<file path="config.mk">
export PLATFORM = ihp-sg13g2
export DESIGN_NAME = counter_seq_ctrl
export DESIGN_NICKNAME = d
export VERILOG_FILES = /design/src/rtl/counter_seq_ctrl.sv
export SDC_FILE = /design/constraint.sdc
export NUM_CORES = 1
export LEC_CHECK = 0
export BUFFER_PORTS_ARGS = -buffer_cell sg13g2_buf_2
export CAP_MARGIN = 30
export CORE_AREA = 24 24 87 90
export DETAILED_ROUTE_END_ITERATION = 6
export DIE_AREA = 0 0 111 114
export PLACE_DENSITY = 0.63
export SKIP_LAST_GASP = 1
export SLEW_MARGIN = 20
export SYNTH_ARGS = -nofsm -noshare
export SYNTH_HDL_FRONTEND = slang
export SYNTH_SLANG_ARGS = --single-unit
</file>
<file path="constraint.sdc">
create_clock -name clk -period 2 [get_ports clk]
set_input_delay 0.2 -clock clk [delete_from_list [all_inputs] [get_ports clk]]
set_output_delay 0.2 -clock clk [all_outputs]
set_load 0.005 [all_outputs]
</file>
<file path="src/rtl/counter_seq_ctrl.sv">
// Sequencing controller for the 4-bit counter datapath: counts 0..limit in one-shot
// or auto-reload mode, with pause/abort, and emits terminal-count and completion strobes.
module counter_seq_ctrl #(
    parameter int WIDTH = 4
) (
    input  logic             clk,
    input  logic             rst_n,
    input  logic             start,
    input  logic [WIDTH-1:0] limit,
    input  logic             mode_auto,
    input  logic             pause,
    input  logic             abort,
    output logic [WIDTH-1:0] count,
    output logic             busy,
    output logic             tc,
    output logic             done,
    output logic             err
);

    typedef enum logic [1:0] {
        IDLE  = 2'd0,
        RUN   = 2'd1,
        PAUSE = 2'd2,
        DONE  = 2'd3
    } state_t;

    state_t           state;
    logic [WIDTH-1:0] lim_q;

    // abort wins over everything; terminal handling wins over pause inside RUN
    always_ff @(posedge clk or negedge rst_n) begin
        if (!rst_n) begin
            state <= IDLE;
            count <= '0;
            lim_q <= '0;
            err   <= 1'b0;
        end else begin
            err <= 1'b0;
            if (abort) begin
                state <= IDLE;
                count <= '0;
            end else begin
                case (state)
                    IDLE: begin
                        if (start) begin
                            if (limit != '0) begin
                                lim_q <= limit;
                                count <= '0;
                                state <= RUN;
                            end else begin
                                err <= 1'b1;
                            end
                        end
                    end
                    RUN: begin
                        if (count == lim_q) begin
                            if (mode_auto) begin
                                count <= '0;
                                state <= pause ? PAUSE : RUN;
                            end else begin
                                state <= DONE;
                            end
                        end else if (pause) begin
                            state <= PAUSE;
                        end else begin
                            count <= count + 1'b1;
                        end
                    end
                    PAUSE: begin
                        if (!pause) state <= RUN;
                    end
                    DONE: begin
                        state <= IDLE;
                    end
                    default: begin
                        state <= IDLE;
                    end
                endcase
            end
        end
    end

    assign busy = (state == RUN) || (state == PAUSE);
    assign tc   = (state == RUN) && (count == lim_q);
    assign done = (state == DONE);

endmodule

</file>
## Word-level counts from Yosys, hierarchy flattened

Cells that the tools add are included.

| storage, ports and cells | value |
|---|---|
| flip-flop bits (word level) | 11 |
| output and inout bits | 8 |

| operators by class | value |
|---|---|
| add/sub/neg operators | 1 |
| eq/ne operators | 10 |
| mux-type cells | 20 |
| bitwise logic cells | 1 |
| reductions and logical operators | 8 |

Operators with widths:

| kind | count |
|---|---|
| $mux W4 | 6 |
| $mux W2 | 8 |
| $ne A4 B4 Y1 const B | 3 |
| $ne A3 B3 Y1 const B | 3 |
| $pmux W2 S4 | 1 |
| $pmux W4 S2 | 1 |
| $reduce_and A4 Y1 | 2 |
| $reduce_and A5 Y1 | 1 |
| $add A4 B1 Y4 const B | 1 |
| $eq A2 B2 Y1 const B | 2 |
| $eq A4 B4 Y1 | 1 |
| $mux W1 | 4 |
| $reduce_bool A4 Y1 | 1 |
| $reduce_bool A3 Y1 | 1 |
| $eq A2 B1 Y1 const B | 1 |
| $logic_not A2 Y1 | 1 |
| $logic_and A1 B1 Y1 | 1 |
| $logic_or A1 B1 Y1 | 1 |
| $not A1 Y1 | 1 |

## Longest topological paths before layout

Gate-level depths: netlist of the first run.

| depth | value |
|---|---|
| depth in word-level cells | 5 |
| depth in mapped cells | 6 |
| depth with buffers taken out | 5 |

## Worst setup path before layout of the first run

OpenSTA, ideal clock, no wires.

| timing | value |
|---|---|
| kind | flip-flop to flip-flop |
| start | register count[0] |
| end | register count[0] |
| arrival time | 0.869 ns |
| data required time | 1.881 ns |
| path slack | 1.012 ns |
| cell stages (with the launch flop) | 6 |
| buffers on the path | 0 |
| path through | dfrbpq_1 -> xnor2_1 -> and4_2 -> o21ai_1 -> a21o_1 -> a21o_1 |

| on the way | value |
|---|---|
| word-level cells in the longest chain between the ends | 5 |
| elaborated cells between the ends (all ways) | 9 |

Ends and longest elaborated chain:

| what | line | text |
|---|---|---|
| start: declaration | 13 | `output logic [WIDTH-1:0] count,` |
| start signal: assignment | 66 | `count <= count + 1'b1;` |
| $add A4 B1 Y4 | 66 |  |
| $mux W4 | 63 | `end else if (pause) begin` |
| $mux W4 | 56 | `if (count == lim_q) begin` |
| $pmux W4 S2 | 43 | `case (state)` |
| $mux W4 | 39 | `if (abort) begin` |

Parallel ways exist; a longest one is shown, timed or not. The select of a mux whose other input is x is not followed.
A chain may end at the register's enable or synchronous reset.

## Worst setup path in the final report of the first run

| timing | value |
|---|---|
| start | register count[0] |
| end | output tc |

| on the way | value |
|---|---|
| word-level cells in the longest chain between the ends | 2 |

Ends and longest elaborated chain:

| what | line | text |
|---|---|---|
| $eq A4 B4 Y1 | 84 | `assign tc = (state == RUN) && (count == lim_q);` |
| $logic_and A1 B1 Y1 | 84 |  |
| end: declaration | 15 | `output logic tc,` |

Every way passes these cells.

==> results by stage, run 1 <==
GRT:
- The Metal2 usage in global routing is 8.41%.
- The first global-routing pass estimated 4270 um of wire.
- The global routing Metal4 resource utilization is 0%.
- The final global-route overflow total is 0.
- The largest net degree at the start of global routing is 9.
- In the global route stage, overall resource usage came out at 3.12%.
- Global routing consumed, on the Metal3 layer, 4.60% of the routing resources.
- The highest-utilization routing layer at the global route stage is Metal2.
- The number of antenna violations at the first check in global routing is 0.
- The number of global-route vias before repair is 653.

Min path:
- The endpoint of the worst hold path is state[0]$_DFFE_PN0P_.
- Along the worst hold path, the cell count comes to 2.
- The worst min-delay path class is primary input to flop.
- In this run the most critical hold path is launched from abort.

Clocking:
- The number of cells upsized or downsized after cts is 0.
- Post-CTS timing repair inserted 0 buffers for setup.
- The number of clock buffers inserted by TritonCTS is 3.
- The total number of clock tree sinks is 11.
- The TritonCTS clock tree is built.
- The cell at the root of the clock tree is buf_2.
- The clock passes through at most 2 buffers.
- The clock-pin slew of the registers on the worst-case setup and hold paths is 0.07 ns.
- The clock reaches the later pin of the worst-skew pair after 0.17 ns.
- The hold buffer count at CTS is 0.
- The deepest level of the CTS H-tree is 1.

Timing:
- The setup violation total in the final timing report is 0.
- The worst hold slack is 0.168 ns.
- The max-slew headroom at the worst pin is 91.3%.
- The final period utilization is 59.0%.
- The hold violation total from the final report came to 0.
- Subtracting the final worst setup slack from the clock period gives 1.18 ns.
- The max-fanout violation count came to 0.
- The achievable clock frequency is 847 MHz.
- Setup repair after global routing left no endpoint under its margin.
- For the pin with the worst max-slew slack, the measured transition is 0.218 ns.
- Between clock sinks in the finished design, the worst skew comes to 0.00621 ns.
- The number of max-slew violations in the final report is 0.
- For the final routed database, the setup TNS stands at 0 ns.

Floorplan:
- The floorplan step set the die width to 111 um.
- The number of primary I/O pins is 18.
- After floorplanning, the core was divided into 16 placement rows.
- The floorplan step defined a die boundary enclosing 0.0127 mm2.
- The die outline height is 114 um.
- The tapcell count is 0.
- The core area is 0.00380 mm2.
- Once the floorplan was initialized, standard cells occupied 33.5% of the core.

Routing:
- The length of routed wiring on Metal2 is 1370 um.
- After detailed routing, the average wire length per cell comes to 24.3 um.
- The Metal3 wire length is 1210 um.
- The total via count in the routed design is 655.
- The Metal4 layer wire length in the routed design is 69 um.
- The DRC violation count after routing is 0.
- The length of the first detailed-routing pass in iterations is 4.
- Dividing the detail-routed via count by the number of cells gives 6.01.
- For this block, the routed nets add up to 2650 um of wire.
- The DRC marker count from the first detailed-route iteration is 48.
- The count of nets left with antenna violations once routing finished came out at 0.

Synth:
- After synthesis, the largest family of logic cells by area is simple AND/OR/NAND/NOR gates.
- Synthesis inferred 11 register bits.
- The share of the Yosys chip area taken by registers is 42.3%.
- The number of nets handed over by synthesis was 97.
- After Yosys synthesis, and, or, nand and nor cells account for 24.8% of the synthesized area.
- After synthesis, the netlist uses 22 different library cells.
- Averaged over all synthesized cells, the footprint is 14.6 um2.
- The top cell type's share of synthesized area is 42.3%.
- For this run, the number of Yosys warnings is 1.
- dfrbpq_1 takes more of the synthesized area than any other cell.
- Summing the areas of all compound-gate instances in the mapped netlist gives 20.5% of the synthesized area.
- The post-synthesis cell area is 0.00127 mm2.
- By area the synthesized netlist is led by dfrbpq_1 42%, o21ai_1 12%, nor3_1 5.7%, xnor2_1 4.6%, inv_1 4.3%.
- The number of instances in the synthesized netlist is 87.
- The multiplexer fraction of the synthesized cell area is 0%.
- The post-synthesis xor/xnor area fraction is 5.70%.

Setup path:
- The slowest library cell on the worst path is dfrbpq_1.
- Tracing the worst setup path back leads to its startpoint at count[0]$_DFFE_PN0P_.
- The source of the worst register-to-register timing path is count[0]$_DFFE_PN0P_.
- The critical register-to-register path endpoint is count[3]$_DFFE_PN0P_.
- The startpoint class of the critical path is a flop.
- The critical path is of the flop to primary output type.
- At the worst endpoint, the required time is 1.80 ns.
- For this run, the slowest stage of the critical path takes 0.29 ns.
- Along the worst path, the maximum fanout reaches 8.
- Traced cell by cell, the critical path runs through xnor2_1 -> and4_2 -> and2_1 -> buf_2.
- For the worst flop-to-flop path, the logic depth is 5.
- The reg2reg setup slack is 0.85 ns.
- STA classifies the critical path endpoint as a primary output.
- Data on the critical path arrives at its endpoint at 0.98 ns.

Pwr:
- The power per cell area is 352 mW/mm2.
- The analysis attributes to cell leakage a power of 152 nW.
- The maximum ir drop on the vdd rail is 1.88 mV.
- The total power is 0.511 mW.

Placement:
- The count of buffers added on input and output ports is 17.
- The HPWL after detailed placement is 2110 um.
- The placer congestion estimate is 0.520.

Layout:
- Compared with the post-synthesis result, the final layout area differs by 14.0%.
- The most common cell after layout, fill and taps aside is buf_2.
- In the layout the commonest cells are 20 x buf_2, 17 x o21ai_1, 11 x inv_1, 11 x dfrbpq_1, 8 x nor3_1.
- The post-route netlist has 20.2% of its cells at a drive strength greater than 1.
- The repair_antennas step left the layout with diodes totalling 0.
- The number of nets in the layout is 120.

Job:
- The number of maximum-capacitance constraint violations is 0.

Outcome:
- The run finished with clean final reports.
-- through the flow --
stage	cell area (um2)	setup slack, ns	util [%]	cells
floorplan	1270	1.01	-	87
global placement	1420	0.920	37.3	105
detailed placement	1420	0.876	37.3	105
CTS	1450	0.803	38.2	109
global route	1450	0.732	38.2	109
finish	1450	0.819	38.2	109
-- area by class of cell --
class	count	area [um2]
multi-input combinational	64	650
fill	247	2350
clock inverter	1	5.44
clock buffer	3	27.2
inverter	10	54.4
sequential	11	539
timing repair buffer	20	176
-- flip-flops by register name, indices dropped and copies added (netlist names) --
signal / count
count: 4
err: 1
lim_q: 4
state: 2
-- critical path: cells and delay by family, from the launching register on --
family | cells | cell delay (ns)
DFF | 1 | 0.29
buffers and inverters | 1 | 0.08
and+or+nand+nor | 2 | 0.32
xor gates and xnor gates | 1 | 0.14
-- synth_stat cells, drive strengths merged --
master  count
and3        1
buf         2
xor2        1
nand2       3
nand3       3
nand3b      2
a221oi      2
a21o        4
nor4        1
and4        1
inv        10
o21ai      17
a21oi       3
nor2b       2
xnor2       4
nor2        6
and2        3
nand2b      2
dfrbpq     11
nor3        8
nand4       1
-- report_power, final --
part	switching, mW	internal (mW)	total, mW
logic	0.0505	0.0395	0.0900
registers	0.0146	0.328	0.343
clock network	0.0466	0.0315	0.0782
-- worst max path at each step --
stage | end | slack (ns) | cells past startpoint
3_3_place_gp | state[0]$_DFFE_PN0P_ | 0.92 | 5
4_1_cts | tc | 0.80 | 4
5_1_grt | tc | 0.73 | 4
2_1_floorplan | count[0]$_DFFE_PN0P_ | 1.01 | 5
3_5_place_dp | state[0]$_DFFE_PN0P_ | 0.88 | 5
6_report | tc | 0.82 | 4
-- cell families (layout without fill, tap and decap cells) --
logic type / Yosys count / after routing
AOI/OAI and AO/OA: 26 / 26
xor gates and xnor gates: 5 / 5
buffers and inverters: 12 / 34
DFF: 11 / 11
and+or+nand+nor: 33 / 33
-- metal layers --
layer / part of all wire, % / vias up
Metal5: 0 / -
Metal4: 2.6 / 0
Metal3: 45 / 14
Metal2: 52 / 285
Metal1: - / 356
Power figures use the tool's default switching activity.
==> inputs of run 2 (changes only) <==
Settings changed: ABC_AREA set to 1, PLACE_DENSITY 0.63 to 0.6.
Clock period 2 ns to 1.13 ns, I/O delays scaled along.
==> run 2 against run 1 <==
Clock skew shrank 0.0050 ns. Synthesized cell count shrank 1.1%. Critical path type is now flop to flop. Core utilization grew 1.1 points. Largest power group unchanged. Area after synthesis shrank 6.4%.
==> results by stage, run 2 <==
Synth:
- The part of the Yosys area used for sequential elements is 45.2% (was 42.3%).
- The number of nets in the synthesized netlist is 96 (was 97).
- Post-synth top cells: 18 x nand2_1, 11 x dfrbpq_1, 11 x inv_1 (was 17 x o21ai_1, 11 x dfrbpq_1, 10 x inv_1).
- The dominant cell type by area after synthesis was dfrbpq_1 (unchanged).
- The post-synthesis cell area is 0.00119 mm2 (was 0.00127 mm2).
- The top flip-flop cell by instance count after synthesis is dfrbpq_1 (unchanged).
- The post-synthesis register bit count came to 11 (unchanged).
- The synthesis warning total came to 1 (unchanged).
- The number of instances in the synthesized netlist came to 86 (was 87).
- The distinct cell type count of the synthesized netlist is 20 (was 22).
- Top post-synthesis cells by area: dfrbpq_1 45%, nand2_1 11%, nand3_1 6.1%, xnor2_1 6.1%, nor2_1 5.5% (was dfrbpq_1 42%, o21ai_1 12%, nor3_1 5.7%, xnor2_1 4.6%, inv_1 4.3%).
- The synthesized area divided by synthesized cell count is 13.9 um2 (was 14.6 um2).
- The most frequent cell after synthesis is nand2_1 (was o21ai_1).
- The top cell type's share of synthesized area was 45.2% (was 42.3%).

Floorplan:
- The number of primary I/O pins was 18 (unchanged).
- The die outline height is 114 um (unchanged).
- The count of standard-cell rows is 16 (unchanged).
- The core area is 0.00380 mm2 (unchanged).
- The effective utilization at floorplan was 31.3% (was 33.5%).
- The overall die width is 111 um (unchanged).
- The die footprint is 0.0127 mm2 (unchanged).
- The tapcell count is 0 (unchanged).

Clocking:
- The total number of clock tree sinks came to 11 (unchanged).
- The number of clock buffers inserted by TritonCTS is 3 (unchanged).
- The deepest level of the CTS H-tree was 1 (unchanged).
- The clock-pin slew of the registers on the worst-case setup and hold paths is 0.07 ns (about the same).
- The clock insertion delay at the later pin of the skew report is 0.17 ns (about the same).
- The TritonCTS clock tree is built (unchanged).
- The hold buffer count at CTS came to 0 (unchanged).
- The cell at the root of the clock tree is buf_2 (unchanged).
- The maximum buffer depth of the clock tree is 2 (unchanged).

GRT:
- The first-pass GRT wire length was 4100 um (was 4270 um).
- The number of antenna violations at the first check in global routing is 0 (unchanged).
- The largest net degree at the start of global routing was 9 (unchanged).
- The number of global-route vias before repair is 646 (was 653).
- The total routing usage reported by global routing is 3.06% (was 3.12%).
- The final global-route overflow total is 0 (unchanged).

Setup path:
- The arrival time of data at the critical path endpoint is 1.09 ns (was 0.98 ns).
- The worst setup path category is flop to flop (was flop to primary output).
- The reg2reg setup slack was 0.10 ns (was 0.85 ns).
- The critical register-to-register path endpoint is count[0]$_DFFE_PN0P_ (was count[3]$_DFFE_PN0P_).
- The source of the worst register-to-register timing path was lim_q[1]$_DFFE_PN0P_ (was count[0]$_DFFE_PN0P_).
- The startpoint class of the critical path is a flop (unchanged).
- The slowest library cell on the worst path is dfrbpq_1 (unchanged).
- The depth of the worst register-to-register path was 8 (was 5).
- Cells along the critical path: xnor2_1 -> nand2_2 -> o21ai_1 -> nor2_1 -> nor2b_2 -> nand2_2 -> nand2_1 -> nand2_1 (was xnor2_1 -> and4_2 -> and2_1 -> buf_2).
- The top fanout value on the critical path is 5 (was 8).
- The element type at the critical path end is a flop (was primary output).
- The longest individual stage delay on the worst path is 0.21 ns (was 0.29 ns).
- The required time of the worst setup path is 1.19 ns (was 1.80 ns).

Layout:
- Most frequent cells in the layout: 20 x buf_2, 16 x nand2_1, 13 x buf_1 (was 20 x buf_2, 17 x o21ai_1, 11 x inv_1, 11 x dfrbpq_1, 8 x nor3_1).
- The number of nets in the layout was 130 (was 120).
- Largest registers: count: 4 flops, lim_q: 4 flops, state: 2 flops (unchanged).
- The count of antenna diodes in the layout is 0 (unchanged).
- The most common cell after layout, fill and taps aside is buf_2 (unchanged).
- The fraction of final layout cells with drive strength greater than 1 is 27.7% (was 20.2%).
- The layout overhead on the synthesized area is 25.3% (was 14.0%).
- The utilization of the core after routing came to 39.3% (was 38.2%).

Pwr:
- The maximum ir drop on the vdd rail is 5.32 mV (was 1.88 mV).
- The leakage power total was 148 nW (was 152 nW).
- The power per cell area is 945 mW/mm2 (was 352 mW/mm2).

Timing:
- The max-fanout violation count came to 0 (unchanged).
- The max-slew headroom at the worst pin came to 89.3% (was 91.3%).
- The achievable clock frequency is 972 MHz.
- The hold violation total from the final report is 0 (unchanged).
- The slew at the pin closest to its max-slew limit is 0.267 ns (was 0.218 ns).
- The worst hold slack came to 0.109 ns (was 0.168 ns).
- For the finished layout, the period the worst path requires is 1.03 ns.
- The number of max-slew violations in the final report came to 0 (unchanged).
- The worst clock skew is 0.00121 ns (was 0.00621 ns).
- Of the available clock period, the critical path in the final layout requires 91.0%.
- The setup violation total in the final timing report is 0 (unchanged).

Min path:
- The number of stages on the worst hold path came to 3 (was 2).
- The worst min-delay path class is primary input to flop (unchanged).
- The startpoint of the most critical hold path is start (was abort).
- The endpoint of the worst hold path is err$_DFF_PN0_ (was state[0]$_DFFE_PN0P_).

Routing:
- The DRC violation count after routing was 0 (unchanged).
- The length of the first detailed-routing pass in iterations was 4 (unchanged).
- The post-route antenna net violation count is 0 (unchanged).
- The total wirelength of the detailed-routed design is 2540 um (was 2650 um).
- The routed length per instance is 21.3 um (was 24.3 um).
- The ratio of routed vias to standard cells was 5.35 (was 6.01).
- The length of routed wiring on Metal2 came to 1380 um (was 1370 um).
- The Metal4 layer wire length in the routed design is 43 um (was 69 um).
- The total via count in the routed design is 637 (was 655).
- The Metal3 wire length is 1120 um (was 1210 um).
- The DRC marker count from the first detailed-route iteration came to 26 (was 48).

Outcome:
- Outcome: complete, no violations (unchanged).

Job:
- The number of maximum-capacitance constraint violations is 0 (unchanged).

Placement:
- The placer congestion estimate is 0.489 (was 0.520).
- The number of buffers inserted by port buffering is 17 (unchanged).
- The HPWL reported at the end of detailed placement was 2090 um (was 2110 um).
==> run 2: cell types whose count changed in the layout (fill, tap and decap cells not counted), moves of 3 or more <==
cell and delta:
a21o_1 -3, o21ai_1 -12, nor3_1 -5, nand2_1 +13
dfrbpq_1 -5, buf_1 +10, nand2_2 +4, dfrbpq_2 +5
nand3_1 +5
==> run 2: where the power goes <==
| group | total [mW] | switching (mW) | internal, mW |
|---|---|---|---|
| clock network | 0.142 | 0.0860 | 0.0559 |
| logic | 0.513 | 0.280 | 0.233 |
| registers | 0.755 | 0.0533 | 0.702 |
==> run 2: timing repair <==
| action | 4_1_cts | 5_1_grt |
|---|---|---|
| cloned | 0 | 0 |
| setup endpoints to repair | 1 | 7 |
| gates resized for setup | 0 | 9 |
| pin swaps | 1 | 1 |
| setup buffers | 2 | 4 |
==> run 2: routing by layer <==
metal   up-vias  global-route usage [%]  part of all wire, %
Metal5        -                       0                    0
Metal4        0                       0                  1.7
Metal1      348                       -                    -
Metal3       10                    4.58                   44
Metal2      279                    8.18                   54
==> run 2: area by class of cell <==
class                   count  area (um2)
repair buffers             30         249
inverters                  12        67.1
clock inverters             1        5.44
fillers                   262        2310
multi-input cells          62         597
flip-flops and latches     11         548
clock buffers               3        27.2
==> run 2: metrics by stage <==
| step | total power [mW] | cells | setup TNS [ns] | worst slack, ns | area, um2 |
|---|---|---|---|---|---|
| global placement | 1.20 | 109 | 0 | 0.0664 | 1390 |
| detailed placement | 1.22 | 109 | 0 | 0.0103 | 1390 |
| CTS | 1.37 | 115 | 0 | 0.0419 | 1440 |
| global route | 1.52 | 119 | -0.00337 | -0.00337 | 1490 |
| finish | 1.41 | 119 | 0 | 0.101 | 1490 |
| floorplan | 1.05 | 86 | 0 | 0.108 | 1190 |
==> run 2: worst max-delay path, delay by kind of cell, from the launching register on <==
kind	cells	cell delay (ns)
and+or+nand+nor	6	0.46
xor gates and xnor gates	1	0.11
AOI/OAI and AO/OA	1	0.14
DFF	1	0.21
==> run 2: logic make-up after synthesis <==
kind of cell    Yosys count  synth area share, %
simple gates             45                 30.9
compound gates            9                 7.30
flops                    11                 45.2
mux                       2                 3.04
xor+xnor                  6                 7.31
buf+inv                  13                 6.24
==> run 2: how the worst max path moves through the flow <==
stage / from / to / slack [ns] / cells after the start
after floorplan: count[0]$_DFFE_PN0P_ / count[0]$_DFFE_PN0P_ / 0.11 / 8
after global placement: state[0]$_DFFE_PN0P_ / count[0]$_DFFE_PN0P_ / 0.07 / 10
after detailed placement: count[2]$_DFFE_PN0P_ / count[0]$_DFFE_PN0P_ / 0.01 / 8
after CTS: count[2]$_DFFE_PN0P_ / tc / 0.04 / 6
after global routing: state[0]$_DFFE_PN0P_ / count[1]$_DFFE_PN0P_ / -0.003 / 9
final: lim_q[1]$_DFFE_PN0P_ / count[0]$_DFFE_PN0P_ / 0.10 / 8
==> inputs of run 3 (changes only) <==
Settings changed: PLACE_DENSITY 0.6 to 0.46.
==> run 3 against run 2 <==
Clock skew increased by 0.0063 ns. Critical path type unchanged. Largest power group unchanged. Combinational power shrank 12%. Maximum frequency shrank 0.31%. Critical endpoint is now count[2]$_DFFE_PN0P_. Clock power is 4% lower. Total power decreased by 4.4%. Non-clock buffer count fell by 5. Critical path depth grew 1.
==> results by stage, run 3 (synthesis gave the netlist of run 2 again) <==
Setup path:
- The top fanout value on the critical path was 4 (was 5).
- The required time of the worst setup path was 1.18 ns (was 1.19 ns).
- The element type at the critical path end is a flop (unchanged).
- The slowest library cell on the worst path is dfrbpq_2 (was dfrbpq_1).
- The worst setup path category is flop to flop (unchanged).
- The longest individual stage delay on the worst path is 0.22 ns (was 0.21 ns).
- The startpoint class of the critical path is a flop (unchanged).
- The arrival time of data at the critical path endpoint is 1.08 ns (was 1.09 ns).
- Cells along the critical path: inv_2 -> nor2_2 -> nand2_2 -> inv_1 -> o21ai_1 -> buf_1 -> nor3_2 -> nand3_1 -> nand2_1 (was xnor2_1 -> nand2_2 -> o21ai_1 -> nor2_1 -> nor2b_2 -> nand2_2 -> nand2_1 -> nand2_1).

Layout:
- The layout overhead on the synthesized area is 22.4% (was 25.3%).
- The utilization of the core after routing came to 38.4% (was 39.3%).
- The total area of sequential cells is 543 um2 (was 548 um2).
- The cell area after layout was 0.00146 mm2 (was 0.00149 mm2).
- The final cell count without fillers was 114 (was 119).
- The number of nets in the layout came to 125 (was 130).
- Largest registers: count: 4 flops, lim_q: 4 flops, state: 2 flops (unchanged).
- The fraction of final layout cells with drive strength greater than 1 was 27.2% (was 27.7%).
- The number of filler instances in the final layout is 253 (was 262).
- Most frequent cells in the layout: 20 x buf_2, 16 x nand2_1, 12 x inv_1 (was 20 x buf_2, 16 x nand2_1, 13 x buf_1).
- The multi-input combinational cell area is 604 um2 (was 597 um2).
- The count of antenna diodes in the layout is 0 (unchanged).
- The most common cell after layout, fill and taps aside is buf_2 (unchanged).

Routing:
- The length of routed wiring on Metal2 is 1250 um (was 1380 um).
- The routed length per instance is 20.6 um (was 21.3 um).
- The total via count in the routed design is 570 (was 637).
- The ratio of routed vias to standard cells is 5.00 (was 5.35).
- The length of the first detailed-routing pass in iterations is 4 (unchanged).
- The Metal3 wire length came to 1070 um (was 1120 um).
- The Metal4 layer wire length in the routed design came to 34 um (was 43 um).
- The DRC marker count from the first detailed-route iteration was 30 (was 26).
- The DRC violation count after routing is 0 (unchanged).
- The post-route antenna net violation count is 0 (unchanged).
- The total wirelength of the detailed-routed design is 2350 um (was 2540 um).

GRT:
- The largest net degree at the start of global routing came to 9 (unchanged).
- The final global-route overflow total is 0 (unchanged).
- The number of global-route vias before repair was 611 (was 646).
- The total routing usage reported by global routing came to 2.69% (was 3.06%).
- The first-pass GRT wire length is 3610 um (was 4100 um).
- The number of antenna violations at the first check in global routing came to 0 (unchanged).

Floorplan:
- The core area is 0.00380 mm2 (unchanged).
- The effective utilization at floorplan is 31.3% (unchanged).
- The tapcell count came to 0 (unchanged).
- The number of primary I/O pins came to 18 (unchanged).
- The count of standard-cell rows was 16 (unchanged).
- The die outline height was 114 um (unchanged).
- The die footprint is 0.0127 mm2 (unchanged).
- The overall die width is 111 um (unchanged).

Timing:
- The worst clock skew came to 0.00747 ns (was 0.00121 ns).
- The slew at the pin closest to its max-slew limit came to 0.218 ns (was 0.267 ns).
- The achievable clock frequency is 969 MHz (was 972 MHz).
- The total negative setup slack is 0 ns (unchanged).
- The clock period minus final worst setup slack is 1.03 ns (about the same).
- Setup repair after global routing could not meet its margin everywhere.
- The final period utilization came to 91.3% (was 91.0%).
- The hold violation total from the final report is 0 (unchanged).
- The max-fanout violation count is 0 (unchanged).
- The number of max-slew violations in the final report is 0 (unchanged).
- The max-slew headroom at the worst pin is 91.3% (was 89.3%).
- The setup violation total in the final timing report is 0 (unchanged).

Placement:
- The area of placed instances is 0.00140 mm2 (was 0.00139 mm2).
- The number of buffers inserted by port buffering is 17 (unchanged).
- The placer congestion estimate came to 0.477 (was 0.489).
- The number of placed instances with taps included is 110 (was 109).
- The HPWL reported at the end of detailed placement is 1940 um (was 2090 um).

Pwr:
- The leakage power total is 152 nW (was 148 nW).
- The power per cell area was 925 mW/mm2 (was 945 mW/mm2).
- The total power is 1.35 mW (was 1.41 mW).
- The maximum ir drop on the vdd rail was 8.45 mV (was 5.32 mV).

Clocking:
- The deepest level of the CTS H-tree was 1 (unchanged).
- The TritonCTS clock tree is built (unchanged).
- The number of clock buffers inserted by TritonCTS is 3 (unchanged).
- The total number of clock tree sinks is 11 (unchanged).
- The hold buffer count at CTS came to 0 (unchanged).
- The cell at the root of the clock tree is buf_2 (unchanged).
- The clock-pin slew of the registers on the worst-case setup and hold paths came to 0.07 ns (about the same).
- The maximum buffer depth of the clock tree is 2 (unchanged).
- The clock insertion delay at the later pin of the skew report is 0.17 ns (about the same).

Outcome:
- Outcome: complete, no violations (unchanged).

Min path:
- The worst min-delay path class is primary input to flop (unchanged).

Job:
- The number of maximum-capacitance constraint violations was 0 (unchanged).
-- run 3: cell count changes in the layout (fill, tap and decap cells not counted) --
cell,previous run,this run
dfrbpq_1,6,9
nor3_2,1,2
dfrbpq_2,5,2
buf_1,13,8
nor3_1,3,2
-- run 3: worst paths after layout --
| check | startpoint | to | slack [ns] | cells past startpoint |
|---|---|---|---|---|
| worst max-delay path | state[0]$_DFFE_PN0P_ | count[2]$_DFFE_PN0P_ | 0.1 | 9 |
| worst min-delay path | start | err$_DFF_PN0_ | 0.10 | 3 |
| worst max register to register | state[0]$_DFFE_PN0P_ | count[2]$_DFFE_PN0P_ | 0.1 | 9 |
| worst min register to register | lim_q[0]$_DFFE_PN0P_ | lim_q[0]$_DFFE_PN0P_ | 0.31 | 2 |
| max in group asynchronous | rst_n | lim_q[3]$_DFFE_PN0P_ | 0.69 | 2 |
| min in group asynchronous | rst_n | count[1]$_DFFE_PN0P_ | 0.14 | 1 |
-- run 3: area by class of cell --
| type | instances | area share, % |
|---|---|---|
| multi-input cells | 62 | 41.4 |
| clock inverters | 1 | 0.373 |
| inverters | 12 | 4.60 |
| clock buffers | 3 | 1.87 |
| flip-flops and latches | 11 | 37.2 |
| repair buffers | 25 | 14.6 |
-- run 3: timing repair --
item                                    in CTS  in global routing
setup buffers                                0                  0
gates cloned                                 0                  0
gates resized for setup                      1                  6
endpoints found under the setup margin       1                  4
-- run 3: worst max-delay path, delay by kind of cell (launching register included) --
kind	cells	cell delay [ns]
AOI/OAI and AO/OA	1	0.06
buffers and inverters	3	0.22
DFF	1	0.22
and+or+nand+nor	5	0.40
-- run 3: per-stage QoR --
stage / hold slack [ns] / setup WS [ns]
CTS: 0.0976 / 0.00619
finish: 0.102 / 0.0981
global route: 0.0966 / -0.00960
floorplan: 0.201 / 0.108
detailed placement: 0.283 / 0.0216
global placement: 0.281 / -0.00185
-- run 3: report_power, final --
part	internal [mW]	switching [mW]
Combinational	0.207	0.243
Clock	0.0558	0.0809
Sequential	0.699	0.0632
-- run 3: layer usage --
metal,GRT usage [%],up-vias,part of all wire (%)
Metal1,-,341,-
Metal2,6.52,221,53
Metal3,4.49,8,45
Metal4,0,0,1.4
Metal5,0,-,0
